[config.mk]
export PLATFORM = ihp-sg13g2
export DESIGN_NAME = writeback_queue
export DESIGN_NICKNAME = d
export VERILOG_FILES = /design/src/rtl/wb_pkg.sv /design/src/rtl/wb_fifo.sv /design/src/rtl/writeback_queue.sv
export SDC_FILE = /design/constraint.sdc
export NUM_CORES = 1
export LEC_CHECK = 0
export ABC_CLOCK_PERIOD_IN_PS = 4400
export BUFFER_PORTS_ARGS = -buffer_cell sg13g2_buf_2
export CORE_ASPECT_RATIO = 0.9
export CORE_UTILIZATION = 40
export CTS_CLUSTER_SIZE = 7
export DETAILED_ROUTE_END_ITERATION = 7
export GPL_TIMING_DRIVEN = 0
export SYNTH_ARGS = -nofsm -noshare
export SYNTH_HDL_FRONTEND = slang
export SYNTH_SLANG_ARGS = --single-unit
[constraint.sdc]
create_clock -name clk -period 4.4 [get_ports clk]
set_clock_uncertainty 0.1 [all_clocks]
set_input_delay 1.32 -clock clk [delete_from_list [all_inputs] [get_ports clk]]
set_output_delay 1.32 -clock clk [all_outputs]
set_load 0.1 [all_outputs]
[src/rtl/wb_pkg.sv]
// Shared constants and entry type for the register-file writeback path.
// Latency: n/a (types and constants only).
// Backpressure: n/a.
package wb_pkg;

  localparam logic [3:0] REG_PC    = 4'd15;
  localparam int         NUM_REGS  = 16;
  localparam int         WB_ADDR_W = 4;
  localparam int         WB_DATA_W = 32;

  // One queued result: destination register and the value to write there.
  typedef struct packed {
    logic [WB_ADDR_W-1:0] dest;
    logic [WB_DATA_W-1:0] data;
  } wb_entry_t;

endpackage

[src/rtl/wb_fifo.sv]
// Dual-write, single-read circular buffer with occupancy count; exposes storage and valid mask.
// Latency: an entry written at edge N is visible at the head after edge N when the buffer was empty.
// Backpressure: none internally; callers gate writes on count so the buffer never overflows.
import wb_pkg::*;

module wb_fifo #(
  parameter int  DEPTH   = 4,
  parameter type entry_t = wb_entry_t,
  parameter int  PTR_W   = $clog2(DEPTH),
  parameter int  CNT_W   = $clog2(DEPTH+1)
) (
  input  logic             clk,
  input  logic             reset,
  input  logic             clear,
  input  logic             wr0_vld,
  input  entry_t           wr0_dat,
  input  logic             wr1_vld,
  input  entry_t           wr1_dat,
  input  logic             rd_vld,
  output entry_t           head_dat,
  output logic [PTR_W-1:0] head_ptr,
  output logic [CNT_W-1:0] count,
  output entry_t           entries [DEPTH],
  output logic [DEPTH-1:0] entry_vld
);

  entry_t           mem [DEPTH];
  logic [PTR_W-1:0] wr_ptr;
  logic [PTR_W-1:0] rd_ptr;

  // Storage: slot wr1 is only used together with wr0, so it always lands one past wr0.
  always_ff @(posedge clk) begin
    if (wr0_vld) mem[wr_ptr] <= wr0_dat;
    if (wr1_vld) mem[wr_ptr + PTR_W'(1)] <= wr1_dat;
  end

  // Pointers and count; reset beats clear, clear beats any traffic.
  always_ff @(posedge clk) begin
    if (reset) begin
      wr_ptr <= '0;
      rd_ptr <= '0;
      count  <= '0;
    end else if (clear) begin
      wr_ptr <= '0;
      rd_ptr <= '0;
      count  <= '0;
    end else begin
      wr_ptr <= wr_ptr + PTR_W'(wr0_vld) + PTR_W'(wr1_vld);
      rd_ptr <= rd_ptr + PTR_W'(rd_vld);
      count  <= count + CNT_W'(wr0_vld) + CNT_W'(wr1_vld) - CNT_W'(rd_vld);
    end
  end

  // A slot is live when its distance from the read pointer is below the count.
  always_comb begin
    logic [PTR_W-1:0] off;
    off       = '0;
    entry_vld = '0;
    for (int i = 0; i < DEPTH; i++) begin
      off          = PTR_W'(i) - rd_ptr;
      entry_vld[i] = CNT_W'(off) < count;
    end
  end

  assign entries  = mem;
  assign head_dat = mem[rd_ptr];
  assign head_ptr = rd_ptr;

endmodule

[src/rtl/writeback_queue.sv]
// Ordered writeback queue: merges load and ALU results, redirects R15 to the PC, exports a pending scoreboard.
// Latency: result accepted at edge N is written at edge N+1 when the queue was empty and not held.
// Backpressure: memReady/aluReady from registered count only (room for 1 / 2); wbHold stalls draining.
// Optional build macro WB_FORWARD_EN adds the combinational youngest-entry forwarding ports.
import wb_pkg::*;

module writeback_queue #(
  parameter int DEPTH  = 4,
  parameter int DATA_W = 32,
  parameter int ADDR_W = 4,
  parameter int CNT_W  = $clog2(DEPTH+1)
) (
  input  logic              clk,
  input  logic              reset,
  input  logic              memValid,
  input  logic [ADDR_W-1:0] memDest,
  input  logic [DATA_W-1:0] memData,
  output logic              memReady,
  input  logic              aluValid,
  input  logic [ADDR_W-1:0] aluDest,
  input  logic [DATA_W-1:0] aluData,
  output logic              aluReady,
  input  logic              wbHold,
  input  logic              flush,
  output logic [ADDR_W-1:0] writeDestination,
  output logic              writeEnable,
  output logic [DATA_W-1:0] writeData,
  output logic              pcWriteValid,
  output logic [DATA_W-1:0] pcWriteData,
  output logic [15:0]       pending,
`ifdef WB_FORWARD_EN
  input  logic [ADDR_W-1:0] fwdReg1,
  input  logic [ADDR_W-1:0] fwdReg2,
  output logic              fwdHit1,
  output logic              fwdHit2,
  output logic [DATA_W-1:0] fwdData1,
  output logic [DATA_W-1:0] fwdData2,
`endif
  output logic [CNT_W-1:0]  queueCount
);

  localparam int PTR_W = $clog2(DEPTH);

  typedef struct packed {
    logic [ADDR_W-1:0] dest;
    logic [DATA_W-1:0] data;
  } entry_t;

  entry_t           mem_entry;
  entry_t           alu_entry;
  entry_t           wr0_dat;
  entry_t           head_dat;
  entry_t           entries [DEPTH];
  logic [DEPTH-1:0] entry_vld;
  logic [PTR_W-1:0] head_ptr;
  logic [CNT_W-1:0] count;
  logic             mem_acc;
  logic             alu_acc;
  logic             deq;
  logic             head_is_pc;

  assign mem_entry = '{dest: memDest, data: memData};
  assign alu_entry = '{dest: aluDest, data: aluData};

  // Room is judged on the registered count alone; a same-cycle drain earns no credit.
  assign memReady = !flush && (count < CNT_W'(DEPTH));
  assign aluReady = !flush && (count < CNT_W'(DEPTH-1));
  assign mem_acc  = memValid && memReady;
  assign alu_acc  = aluValid && aluReady;

  // Load result goes in first; ALU result takes the second slot only when both are accepted.
  assign wr0_dat = mem_acc ? mem_entry : alu_entry;

  assign deq        = (count != '0) && !wbHold;
  assign head_is_pc = head_dat.dest == ADDR_W'(REG_PC);

  wb_fifo #(
    .DEPTH   (DEPTH),
    .entry_t (entry_t)
  ) u_fifo (
    .clk       (clk),
    .reset     (reset),
    .clear     (flush),
    .wr0_vld   (mem_acc || alu_acc),
    .wr0_dat   (wr0_dat),
    .wr1_vld   (mem_acc && alu_acc),
    .wr1_dat   (alu_entry),
    .rd_vld    (deq),
    .head_dat  (head_dat),
    .head_ptr  (head_ptr),
    .count     (count),
    .entries   (entries),
    .entry_vld (entry_vld)
  );

  assign queueCount = count;

  // Head issue: R15 goes to the PC port, everything else to the register file; all zero when idle.
  always_comb begin
    writeEnable      = 1'b0;
    writeDestination = '0;
    writeData        = '0;
    pcWriteValid     = 1'b0;
    pcWriteData      = '0;
    if (deq) begin
      if (head_is_pc) begin
        pcWriteValid = 1'b1;
        pcWriteData  = head_dat.data;
      end else begin
        writeEnable      = 1'b1;
        writeDestination = head_dat.dest;
        writeData        = head_dat.data;
      end
    end
  end

  // Scoreboard: one bit per register with any live entry aimed at it.
  always_comb begin
    pending = '0;
    for (int i = 0; i < DEPTH; i++) begin
      if (entry_vld[i] && (32'(entries[i].dest) < NUM_REGS))
        pending[entries[i].dest[3:0]] = 1'b1;
    end
  end

`ifdef WB_FORWARD_EN
  // Forwarding: walk oldest to youngest so the youngest matching entry wins.
  always_comb begin
    logic [PTR_W-1:0] idx;
    idx      = '0;
    fwdHit1  = 1'b0;
    fwdHit2  = 1'b0;
    fwdData1 = '0;
    fwdData2 = '0;
    for (int k = 0; k < DEPTH; k++) begin
      idx = head_ptr + PTR_W'(k);
      if (entry_vld[idx] && entries[idx].dest == fwdReg1) begin
        fwdHit1  = 1'b1;
        fwdData1 = entries[idx].data;
      end
      if (entry_vld[idx] && entries[idx].dest == fwdReg2) begin
        fwdHit2  = 1'b1;
        fwdData2 = entries[idx].data;
      end
    end
  end
`else
  logic unused_head_ptr;
  assign unused_head_ptr = ^head_ptr;
`endif

endmodule

==> run_results.csv, run 1 <==
group,metric,value,unit
setup_path,cp-end-kind,"output pin",
floorplan,die-area,57560,sq um
grt,grt-ovfl-total,0,
finish,num-fill-cells,2423,
power_and_ir_drop,combPwrFrac,0.151,
floorplan,fp-row-count,51,
floorplan,die_w,251.0,microns
status,violations,"fanout limit",
status,status,"finished, violations left",
sta,setup_violations,0,
route,ant_nets,0,
power_and_ir_drop,p_int,3.602,mW
sta,max_freq,241.8,MHz
power_and_ir_drop,finalPower,4.615,mW
setup_path,worst_path_most_repeated_cell,"buf_1",
route,wire_per_inst,30.88,microns
floorplan,initial_core_util,0.4041,
logic_synthesis,synth_top_area_frac,0.4407,
clock_tree,path_clk_slew,0.03,ns
floorplan,io_pins,169,
setup_path,critPathRequiredTime,2.98,ns
power_and_ir_drop,p_sw_frac,0.2192,
route,drt-total-wl,45680,microns
finish,ff_latch_area,7397,sq um
logic_synthesis,ys_seq_area_frac,0.4407,
power_and_ir_drop,irDropWorstVdd,4.907,mV
clock_tree,clk_latency,0.37,ns
grt,antenna_found_initial,0,
clock_tree,htreeDepth,5,
route,wl_metal4,1552,microns
setup_path,crit_type,"in -> out",
setup_path,arrival,2.72,ns
logic_synthesis,synth_cells,1033,
finish,layout.nets,1550,
logic_synthesis,yosys.area.top_type,"dfrbpq_1",
logic_synthesis,syn_avg_cell_area,16.25,sq um
logic_synthesis,netlist_area,16790,sq um
clock_tree,cts_root_buf,"buf_8",
setup_path,cp_cell_sequence,"buf_1, or2_1, buf_1, nor2_2, buf_8, buf_1, and2_1, buf_2",
min_path,hold_path.class,"reg -> reg",
sta,fin_crit_sh,0.9398,
logic_synthesis,ys_top_cells_by_count,"185 x inv_1, 151 x dfrbpq_1, 89 x nor2_1",
setup_path,start_kind,"primary input",
clock_tree,clockBufferDepth,3,
logic_synthesis,synth-main-ff-cell,"dfrbpq_1",
sta,slew_headroom,0.8149,
route,wl_metal2,22860,microns
grt,grt_max_degree,17,
floorplan,core,41550,sq um
setup_path,slowest_delay,0.29,ns
grt,gr-usage-all-layers,0.1036,
power_and_ir_drop,power.switching,1.012,mW
sta,drv_fanout,1,
route,viasPerCell,5.971,
logic_synthesis,yosysMostFrequentCell,"inv_1",
placement,port_buffers,166,
clock_tree,cts.repair.resized,0,
flow_run,maxCapViolCount,0,
finish,drive_gt1_frac,0.2062,
power_and_ir_drop,pwr-share-clk,0.344,
clock_tree,cts_setup_buffers,0,
finish,diodes,0,
grt,grt_pass1_vias,9299,
logic_synthesis,synth.distinct_cells,33,
route,metal3_length,21270,microns
power_and_ir_drop,sequentialPowerShare,0.505,
sta,totalNegativeSetupSlack,0,ns
power_and_ir_drop,p_per_area,215.1,nW/um^2
setup_path,timing.critical_path.buf_inv,5,
placement,dp_hpwl,34940,microns
route,dr.first_iter.drc_count,616,
placement,gp_congestion,0.5461,
sta,drv_slew,0,
sta,max_slew.worst_pin.slew,0.4642,ns
route,drc,0,
grt,grt_first_pass_wirelength,67440,microns
logic_synthesis,ys_ff_latch,151,
clock_tree,numCtsBuffers,49,
setup_path,cp_top_family,"buffers and inverters",
logic_synthesis,ys_warn_count,1,
route,via_count,8831,
floorplan,die_h,229.4,microns
clock_tree,holdBufCountCts,0,
setup_path,critPathMaxFanout,8,
finish,multiInputGateArea,7020,sq um
clock_tree,cts_tree,"done",
logic_synthesis,synth_area_leaders,"dfrbpq_1 44%, mux4_1 8.2%, a221oi_1 6.2%, inv_1 6.0%, a22oi_1 4.8%",
route,first_pass_iters,5,
power_and_ir_drop,leakage,1387,nW
finish,syn_to_final_growth,27.82,%
clock_tree,clock_sinks,151,
setup_path,crit_path_top_delay_cell,"nor2_2",
sta,hold_viol,0,
sta,finalCriticalPeriod,4.135,ns
sta,rsz0062_at_grt,"false",
floorplan,tap_cells,0,
[layer usage]
layer	global-route usage	part of all wire
Metal5	0	0
Metal4	0.0008330	0.034
Metal3	0.1763	0.47
Metal2	0.2434	0.50
[kinds of logic (layout without fill, tap and decap cells)]
family,after synthesis,in the layout,synth area share
AO/OA/AOI/OAI,243,243,0.1643
multiplexers,36,36,0.08172
XOR/XNOR,6,6,0.005188
other,1,151,0.0004324
AND/OR/NAND/NOR,315,315,0.1668
flip-flops,151,151,0.4407
buffers and inverters,281,577,0.1408
[flip-flops by register name, summed over array words and instances (netlist names)]
register	cells
u_fifo.wr_ptr	2
u_fifo.head_ptr	2
u_fifo.entries	144
u_fifo.count	3
[final timing paths]
kind	start	to	slack, ns	cells after the start
hold reg to reg	u_fifo.entries[21]$_DFF_P_	u_fifo.entries[21]$_DFF_P_	0.20	2
setup reg to reg	u_fifo.count[2]$_SDFF_PP0_	u_fifo.entries[60]$_DFF_P_	2.24	12
hold / removal	u_fifo.entries[21]$_DFF_P_	u_fifo.entries[21]$_DFF_P_	0.20	2
setup / recovery	wbHold	pcWriteData[22]	0.26	8
[cells in the final DEF (no fill, tap or decap), types with 2 or more instances in the layout]
master    instances
a21o_1            2
a21oi_1           6
a21oi_2           4
a221oi_1         72
a22oi_1          75
and2_1           42
buf_1            84
buf_16           18
buf_2           209
buf_4            13
buf_8            58
dfrbpq_1        151
inv_1           194
mux4_1           36
nand2_1          36
nand2b_1          5
nand3_1           4
nand3b_1          3
nand4_1           2
nor2_1           89
nor2b_1          42
nor3_1           39
nor4_1           30
o21ai_1          84
or2_1             3
or4_1            17
tiehi           151
xnor2_1           4
xor2_1            2
[layout make-up]
| class | instances | area share |
|---|---|---|
| buffer | 95 | 0.06274 |
| timing repair buffer | 238 | 0.09453 |
| multi-input combinational | 600 | 0.3271 |
| sequential | 151 | 0.3447 |
| inverter | 186 | 0.04743 |
| clock buffer | 49 | 0.07009 |
| clock inverter | 9 | 0.002283 |
| tie | 151 | 0.05107 |
[stage by stage]
stage          std cells  setup slack, ns    util  cell area (sq um)  hold slack (ns)
2_1_floorplan       1183           0.5029       -              17880           0.1761
3_3_place_gp        1349           0.4741  0.4665              19380           0.1879
3_5_place_dp        1421           0.2279  0.4791              19910           0.1883
4_1_cts             1479           0.2219  0.5165              21460           0.1988
5_1_grt             1479           0.1404  0.5165              21460           0.2091
6_report            1479           0.2650  0.5165              21460           0.1961
[worst register-to-register path, stage by stage (launching register included)]
cell,delay (ns)
dfrbpq_1,0.20
or2_1,0.12
buf_4,0.07
buf_1,0.15
inv_4,0.09
nand4_1,0.18
nor2_1,0.12
a21o_1,0.15
buf_8,0.08
buf_1,0.28
buf_8,0.17
buf_1,0.23
o21ai_1,0.11
[power groups by stage]
stage,Sequential (mW),Combinational [mW],Clock [mW]
after floorplan,2.31,0.492,0
after global placement,2.34,0.659,0
after detailed placement,2.35,0.681,0
after CTS,2.33,0.687,1.60
after global routing,2.35,0.759,1.66
final,2.33,0.695,1.59
No activity file was read; power rests on OpenSTA's default activity.
==> inputs of run 2 (changes only) <==
Settings changed: CORE_UTILIZATION 40 to 39, SETUP_SLACK_MARGIN set to 0.4.
==> run 2 against run 1 <==
Effect of this change:
- the run still ends with fanout limit unresolved
- wire length down 0.59%
- count of clock-buffer cells in the layout stayed put
- sequential power is essentially flat
- cell count is 0.14% higher
- combinational power barely moved
- critical path depth up 1
- clock power hardly changed
- global-route usage fell by 0.36 points
- register-to-register slack barely moved
- critical endpoint is now pcWriteData[28]
- first-iteration DRC count shrank 5.2%
==> run_results.csv, run 2 (synthesis gave the netlist of run 1 again) <==
group,metric,value,unit
floorplan,core,42100,sq um
placement,dp_hpwl,35040,microns
sta,totalNegativeSetupSlack,0,ns
status,violations,"fanout limit",
finish,num-fill-cells,2468,
grt,gr-usage-all-layers,0.09996,
setup_path,critPathRequiredTime,2.98,ns
status,status,"finished, violations left",
floorplan,die-area,58820,sq um
finish,multiInputGateArea,7020,sq um
finish,layout.nets,1552,
sta,drv_slew,0,
floorplan,tap_cells,0,
floorplan,initial_core_util,0.3988,
setup_path,reg2regPathDepth,12,
sta,finalCriticalPeriod,3.933,ns
route,wl_metal2,22170,microns
clock_tree,clk_latency,0.37,ns
route,first_pass_iters,5,
min_path,hold_path.startpoint,"u_fifo.entries[65]$_DFF_P_",
floorplan,fp-row-count,51,
clock_tree,htreeDepth,5,
grt,grt_pass1_vias,9215,
flow_run,maxCapViolCount,0,
floorplan,io_pins,169,
grt,grt-ovfl-total,0,
setup_path,timing.rr.start,"u_fifo.count[2]$_SDFF_PP0_",
placement,port_buffers,166,
power_and_ir_drop,leakage,1415,nW
grt,antenna_found_initial,0,
finish,final_common_cell,"inv_1",
clock_tree,numCtsBuffers,49,
floorplan,die_h,231.8,microns
route,wire_per_inst,30.66,microns
finish,drive_gt1_frac,0.2080,
setup_path,crit_path_top_delay_cell,"buf_2",
clock_tree,clockBufferDepth,3,
sta,fin_crit_sh,0.8939,
setup_path,timing.critical_path.buf_inv,6,
clock_tree,cts_root_buf,"buf_8",
power_and_ir_drop,p_per_area,213.0,nW/um^2
min_path,min_to,"u_fifo.entries[65]$_DFF_P_",
sta,setup_violations,0,
placement,gp_congestion,0.5340,
route,via_count,8893,
route,dr.first_iter.drc_count,584,
route,ant_nets,0,
clock_tree,cts_tree,"done",
setup_path,cp_cell_sequence,"buf_1, or2_1, buf_1, nor2_2, buf_8, buf_8, buf_1, and2_1, buf_2",
grt,grt_first_pass_wirelength,67400,microns
setup_path,crit_cells,9,
finish,final_cell_area,21610,sq um
grt,grt_max_degree,17,
clock_tree,path_clk_slew,0.02,ns
sta,drv_fanout,1,
route,viasPerCell,6.005,
finish,final_cell_mix,"194 x inv_1, 190 x buf_2, 151 x dfrbpq_1, 151 x tiehi, 89 x nor2_1",
setup_path,cp-end-kind,"output pin",
setup_path,worst_path_most_repeated_cell,"buf_1",
setup_path,critPathMaxFanout,8,
route,drt-total-wl,45400,microns
sta,rsz0062_at_grt,"false",
route,metal3_length,21000,microns
clock_tree,clock_sinks,151,
sta,slew_headroom,0.8113,
setup_path,r2r_end,"u_fifo.entries[60]$_DFF_P_",
finish,largest_reg_flops,144,
setup_path,slowest_delay,0.22,ns
setup_path,start_kind,"primary input",
placement,dpl_cell_area,19910,sq um
setup_path,crit_type,"in -> out",
sta,max_freq,254.3,MHz
route,topRoutingLayerUsed,"Metal5",
finish,diodes,0,
finish,syn_to_final_growth,28.70,%
finish,ff_latch_area,7397,sq um
power_and_ir_drop,irDropWorstVdd,2.152,mV
setup_path,cp_top_family,"buffers and inverters",
setup_path,arrival,2.51,ns
setup_path,r2r_setup_slack,2.24,ns
sta,max_slew.worst_pin.slew,0.4730,ns
min_path,min_path_cells,2,
min_path,hold_path.class,"reg -> reg",
route,drc,0,
sta,hold_viol,0,
floorplan,die_w,253.7,microns
route,wl_metal4,2219,microns
run 2: per-layer routing:
metal   vias to the layer above  global-route usage
Metal1                     4496                   -
Metal2                     4077              0.2380
Metal3                      318              0.1666
Metal4                        2            0.002428
Metal5                        -                   0
run 2: cell type report:
class	instances	area share
Inverter	186	0.04711
Clock buffer	49	0.06961
Multi-Input combinational cell	600	0.3249
Timing Repair Buffer	240	0.1008
Buffer	95	0.06231
Tie cell	151	0.05072
Clock inverter	9	0.002267
Sequential cell	151	0.3423
run 2: tightest hold or removal path, stage by stage (launching register included):
cell and delay [ns]:
dfrbpq_1 0.17, inv_1 0.03, o21ai_1 0.05
run 2: how the worst max path moves through the flow:
stage / slack (ns) / to / startpoint
floorplan: 0.50 / writeDestination[0] / wbHold
global placement: 0.48 / pcWriteData[22] / wbHold
detailed placement: 0.22 / pcWriteData[19] / wbHold
CTS: 0.43 / pcWriteData[19] / wbHold
global route: 0.39 / pcWriteData[28] / wbHold
finish: 0.47 / pcWriteData[28] / wbHold
run 2: timing repair:
| action | CTS | global route |
|---|---|---|
| resized for setup | 0 | 23 |
| setup buffers | 2 | 0 |
| hold buffers | 0 | 0 |
| endpoints found under the setup margin | 24 | 31 |
| pin swaps | 1 | 0 |
run 2: where the power goes:
| group | switching, mW | internal [mW] |
|---|---|---|
| Combinational | 0.408 | 0.287 |
| Sequential | 0.0980 | 2.23 |
| Clock | 0.491 | 1.08 |
run 2: metrics by stage:
step                      setup WS [ns]  std cells  power [mW]  utilization  hold slack (ns)
after detailed placement         0.2242       1421       3.026       0.4728           0.1909
after global placement           0.4770       1349       2.994       0.4604           0.1877
after CTS                        0.4325       1481       4.605       0.5104           0.1987
final                            0.4670       1481       4.603       0.5132           0.1941
after global routing             0.3927       1481       4.759       0.5132           0.2122
after floorplan                  0.5029       1183       2.805            -           0.1761
==> inputs of run 3 (changes only) <==
Settings changed: CORE_MARGIN set to 24.
==> run 3 against run 2 <==
Effect of this change:
- global-route usage decreased by 0.83 points
- maximum frequency increased by 1.8%
- largest cell class unchanged
- die area increased by 11%
- critical path depth unchanged
- sequential cell count unchanged
- the flow still finishes with violations (fanout limit)
==> run_results.csv, run 3 (synthesis gave the netlist of run 1 again) <==
group,metric,value,unit
route,drt-total-wl,46300,microns
grt,antenna_found_initial,0,
clock_tree,clock_sinks,151,
clock_tree,numCtsBuffers,49,
min_path,min_path_cells,2,
setup_path,crit_type,"in -> out",
min_path,min_to,"u_fifo.entries[50]$_DFF_P_",
setup_path,crit_cells,9,
setup_path,arrival,2.44,ns
finish,finalNonFillerCells,1481,
floorplan,fp-row-count,51,
finish,final_util,0.5143,
floorplan,die_h,244.8,microns
setup_path,crit_path_top_delay_cell,"buf_4",
floorplan,initial_core_util,0.3988,
sta,fin_crit_sh,0.8784,
setup_path,cp-end-kind,"output pin",
route,first_pass_iters,5,
sta,hold_viol,0,
power_and_ir_drop,irDropWorstVdd,4.902,mV
setup_path,timing.critical_path.buf_inv,6,
placement,dpl_cell_area,19910,sq um
sta,rsz0062_at_grt,"false",
route,via_count,8927,
clock_tree,htreeDepth,5,
min_path,hold_path.startpoint,"u_fifo.entries[50]$_DFF_P_",
clock_tree,holdBufCountCts,0,
finish,final_cell_area,21650,sq um
power_and_ir_drop,p_per_area,213.3,nW/um^2
setup_path,critPathMaxFanout,8,
setup_path,critPathRequiredTime,2.98,ns
floorplan,die-area,65300,sq um
floorplan,io_pins,169,
sta,max_slew.worst_pin.slew,0.4645,ns
route,dr.first_iter.drc_count,556,
placement,dp.cells,1421,
route,drc,0,
finish,syn_to_final_growth,28.97,%
sta,finalCriticalPeriod,3.865,ns
finish,diodes,0,
setup_path,r2r_setup_slack,2.30,ns
clock_tree,cts_tree,"done",
status,violations,"fanout limit",
power_and_ir_drop,finalPower,4.618,mW
setup_path,timing.rr.start,"u_fifo.count[2]$_SDFF_PP0_",
finish,largest_reg_flops,144,
grt,grt_max_degree,17,
min_path,hold_path.class,"reg -> reg",
route,ant_nets,0,
sta,drv_fanout,1,
clock_tree,clockBufferDepth,3,
finish,final_cell_mix,"194 x inv_1, 183 x buf_2, 151 x dfrbpq_1, 151 x tiehi, 89 x nor2_1",
setup_path,cp_cell_sequence,"buf_1, or2_1, buf_1, nor2_2, buf_8, buf_8, buf_1, and2_1, buf_4",
setup_path,cp_top_family,"buffers and inverters",
finish,final_common_cell,"inv_1",
clock_tree,clk_latency,0.36,ns
finish,num-fill-cells,2456,
status,status,"finished, violations left",
setup_path,reg2regPathDepth,12,
placement,port_buffers,166,
grt,gr-usage-all-layers,0.09170,
placement,gp_congestion,0.5193,
route,viasPerCell,6.028,
clock_tree,path_clk_slew,0.03,ns
grt,grt_pass1_vias,9206,
placement,dp_hpwl,36310,microns
setup_path,worst_path_most_repeated_cell,"buf_1",
floorplan,core,42100,sq um
sta,hold_slack,0.1952,ns
setup_path,slowest_delay,0.17,ns
finish,layout.nets,1552,
finish,drive_gt1_frac,0.2086,
sta,totalNegativeSetupSlack,0,ns
grt,grt-ovfl-total,0,
setup_path,r2r_end,"u_fifo.entries[66]$_DFF_P_",
power_and_ir_drop,leakage,1415,nW
setup_path,start_kind,"primary input",
sta,slew_headroom,0.8147,
floorplan,die_w,266.7,microns
sta,fin_ws,0.5353,ns
sta,drv_slew,0,
sta,setup_violations,0,
grt,grt_first_pass_wirelength,68750,microns
floorplan,tap_cells,0,
clock_tree,cts_root_buf,"buf_8",
route,wire_per_inst,31.26,microns
sta,max_freq,258.7,MHz
placement,place_ws,0.2453,ns
flow_run,maxCapViolCount,0,
run 3: cell types whose count changed in the layout (fill, tap and decap cells not counted):
cell	delta
buf_1	-1
buf_2	-7
buf_4	+8
run 3: per-layer routing:
metal | GRT usage | vias to the layer above | wire (microns)
Metal1 | - | 4502 | -
Metal2 | 0.2235 | 4145 | 23540
Metal3 | 0.1494 | 271 | 20980
Metal4 | 0.001298 | 9 | 1731
Metal5 | 0 | - | 51
run 3: timing repair:
item / 4_1_cts / 5_1_grt
pin swaps: 1 / 0
setup endpoints to repair: 24 / 38
hold endpoints to repair: 0 / 0
gates resized for setup: 0 / 32
setup buffers: 2 / 0
run 3: final cells by class:
| type | count | area (sq um) | share of cell area |
|---|---|---|---|
| Multi-Input combinational cell | 600 | 7020 | 0.3242 |
| Tie cell | 151 | 1096 | 0.05061 |
| Sequential cell | 151 | 7397 | 0.3416 |
| Timing Repair Buffer | 240 | 2223 | 0.1026 |
| Buffer | 95 | 1346 | 0.06218 |
| Inverter | 186 | 1018 | 0.04701 |
| Clock buffer | 49 | 1504 | 0.06947 |
| Clock inverter | 9 | 48.99 | 0.002262 |
run 3: worst register-to-register path, delay by kind of cell (launching register included):
kind	cells	stage delay, ns
simple gates	3	0.41
compound gates	2	0.25
flops	1	0.20
buf+inv	7	1.01
run 3: power breakdown:
part | internal, mW | switching, mW
combinational | 0.288 | 0.407
clock | 1.08 | 0.507
sequential | 2.23 | 0.0982
total | 3.60 | 1.01
run 3: worst max path at each step:
stage,to,from
6_report,pcWriteData[27],wbHold
2_1_floorplan,writeDestination[0],wbHold
5_1_grt,writeData[4],wbHold
3_3_place_gp,pcWriteData[20],wbHold
3_5_place_dp,pcWriteData[19],wbHold
4_1_cts,writeData[13],wbHold
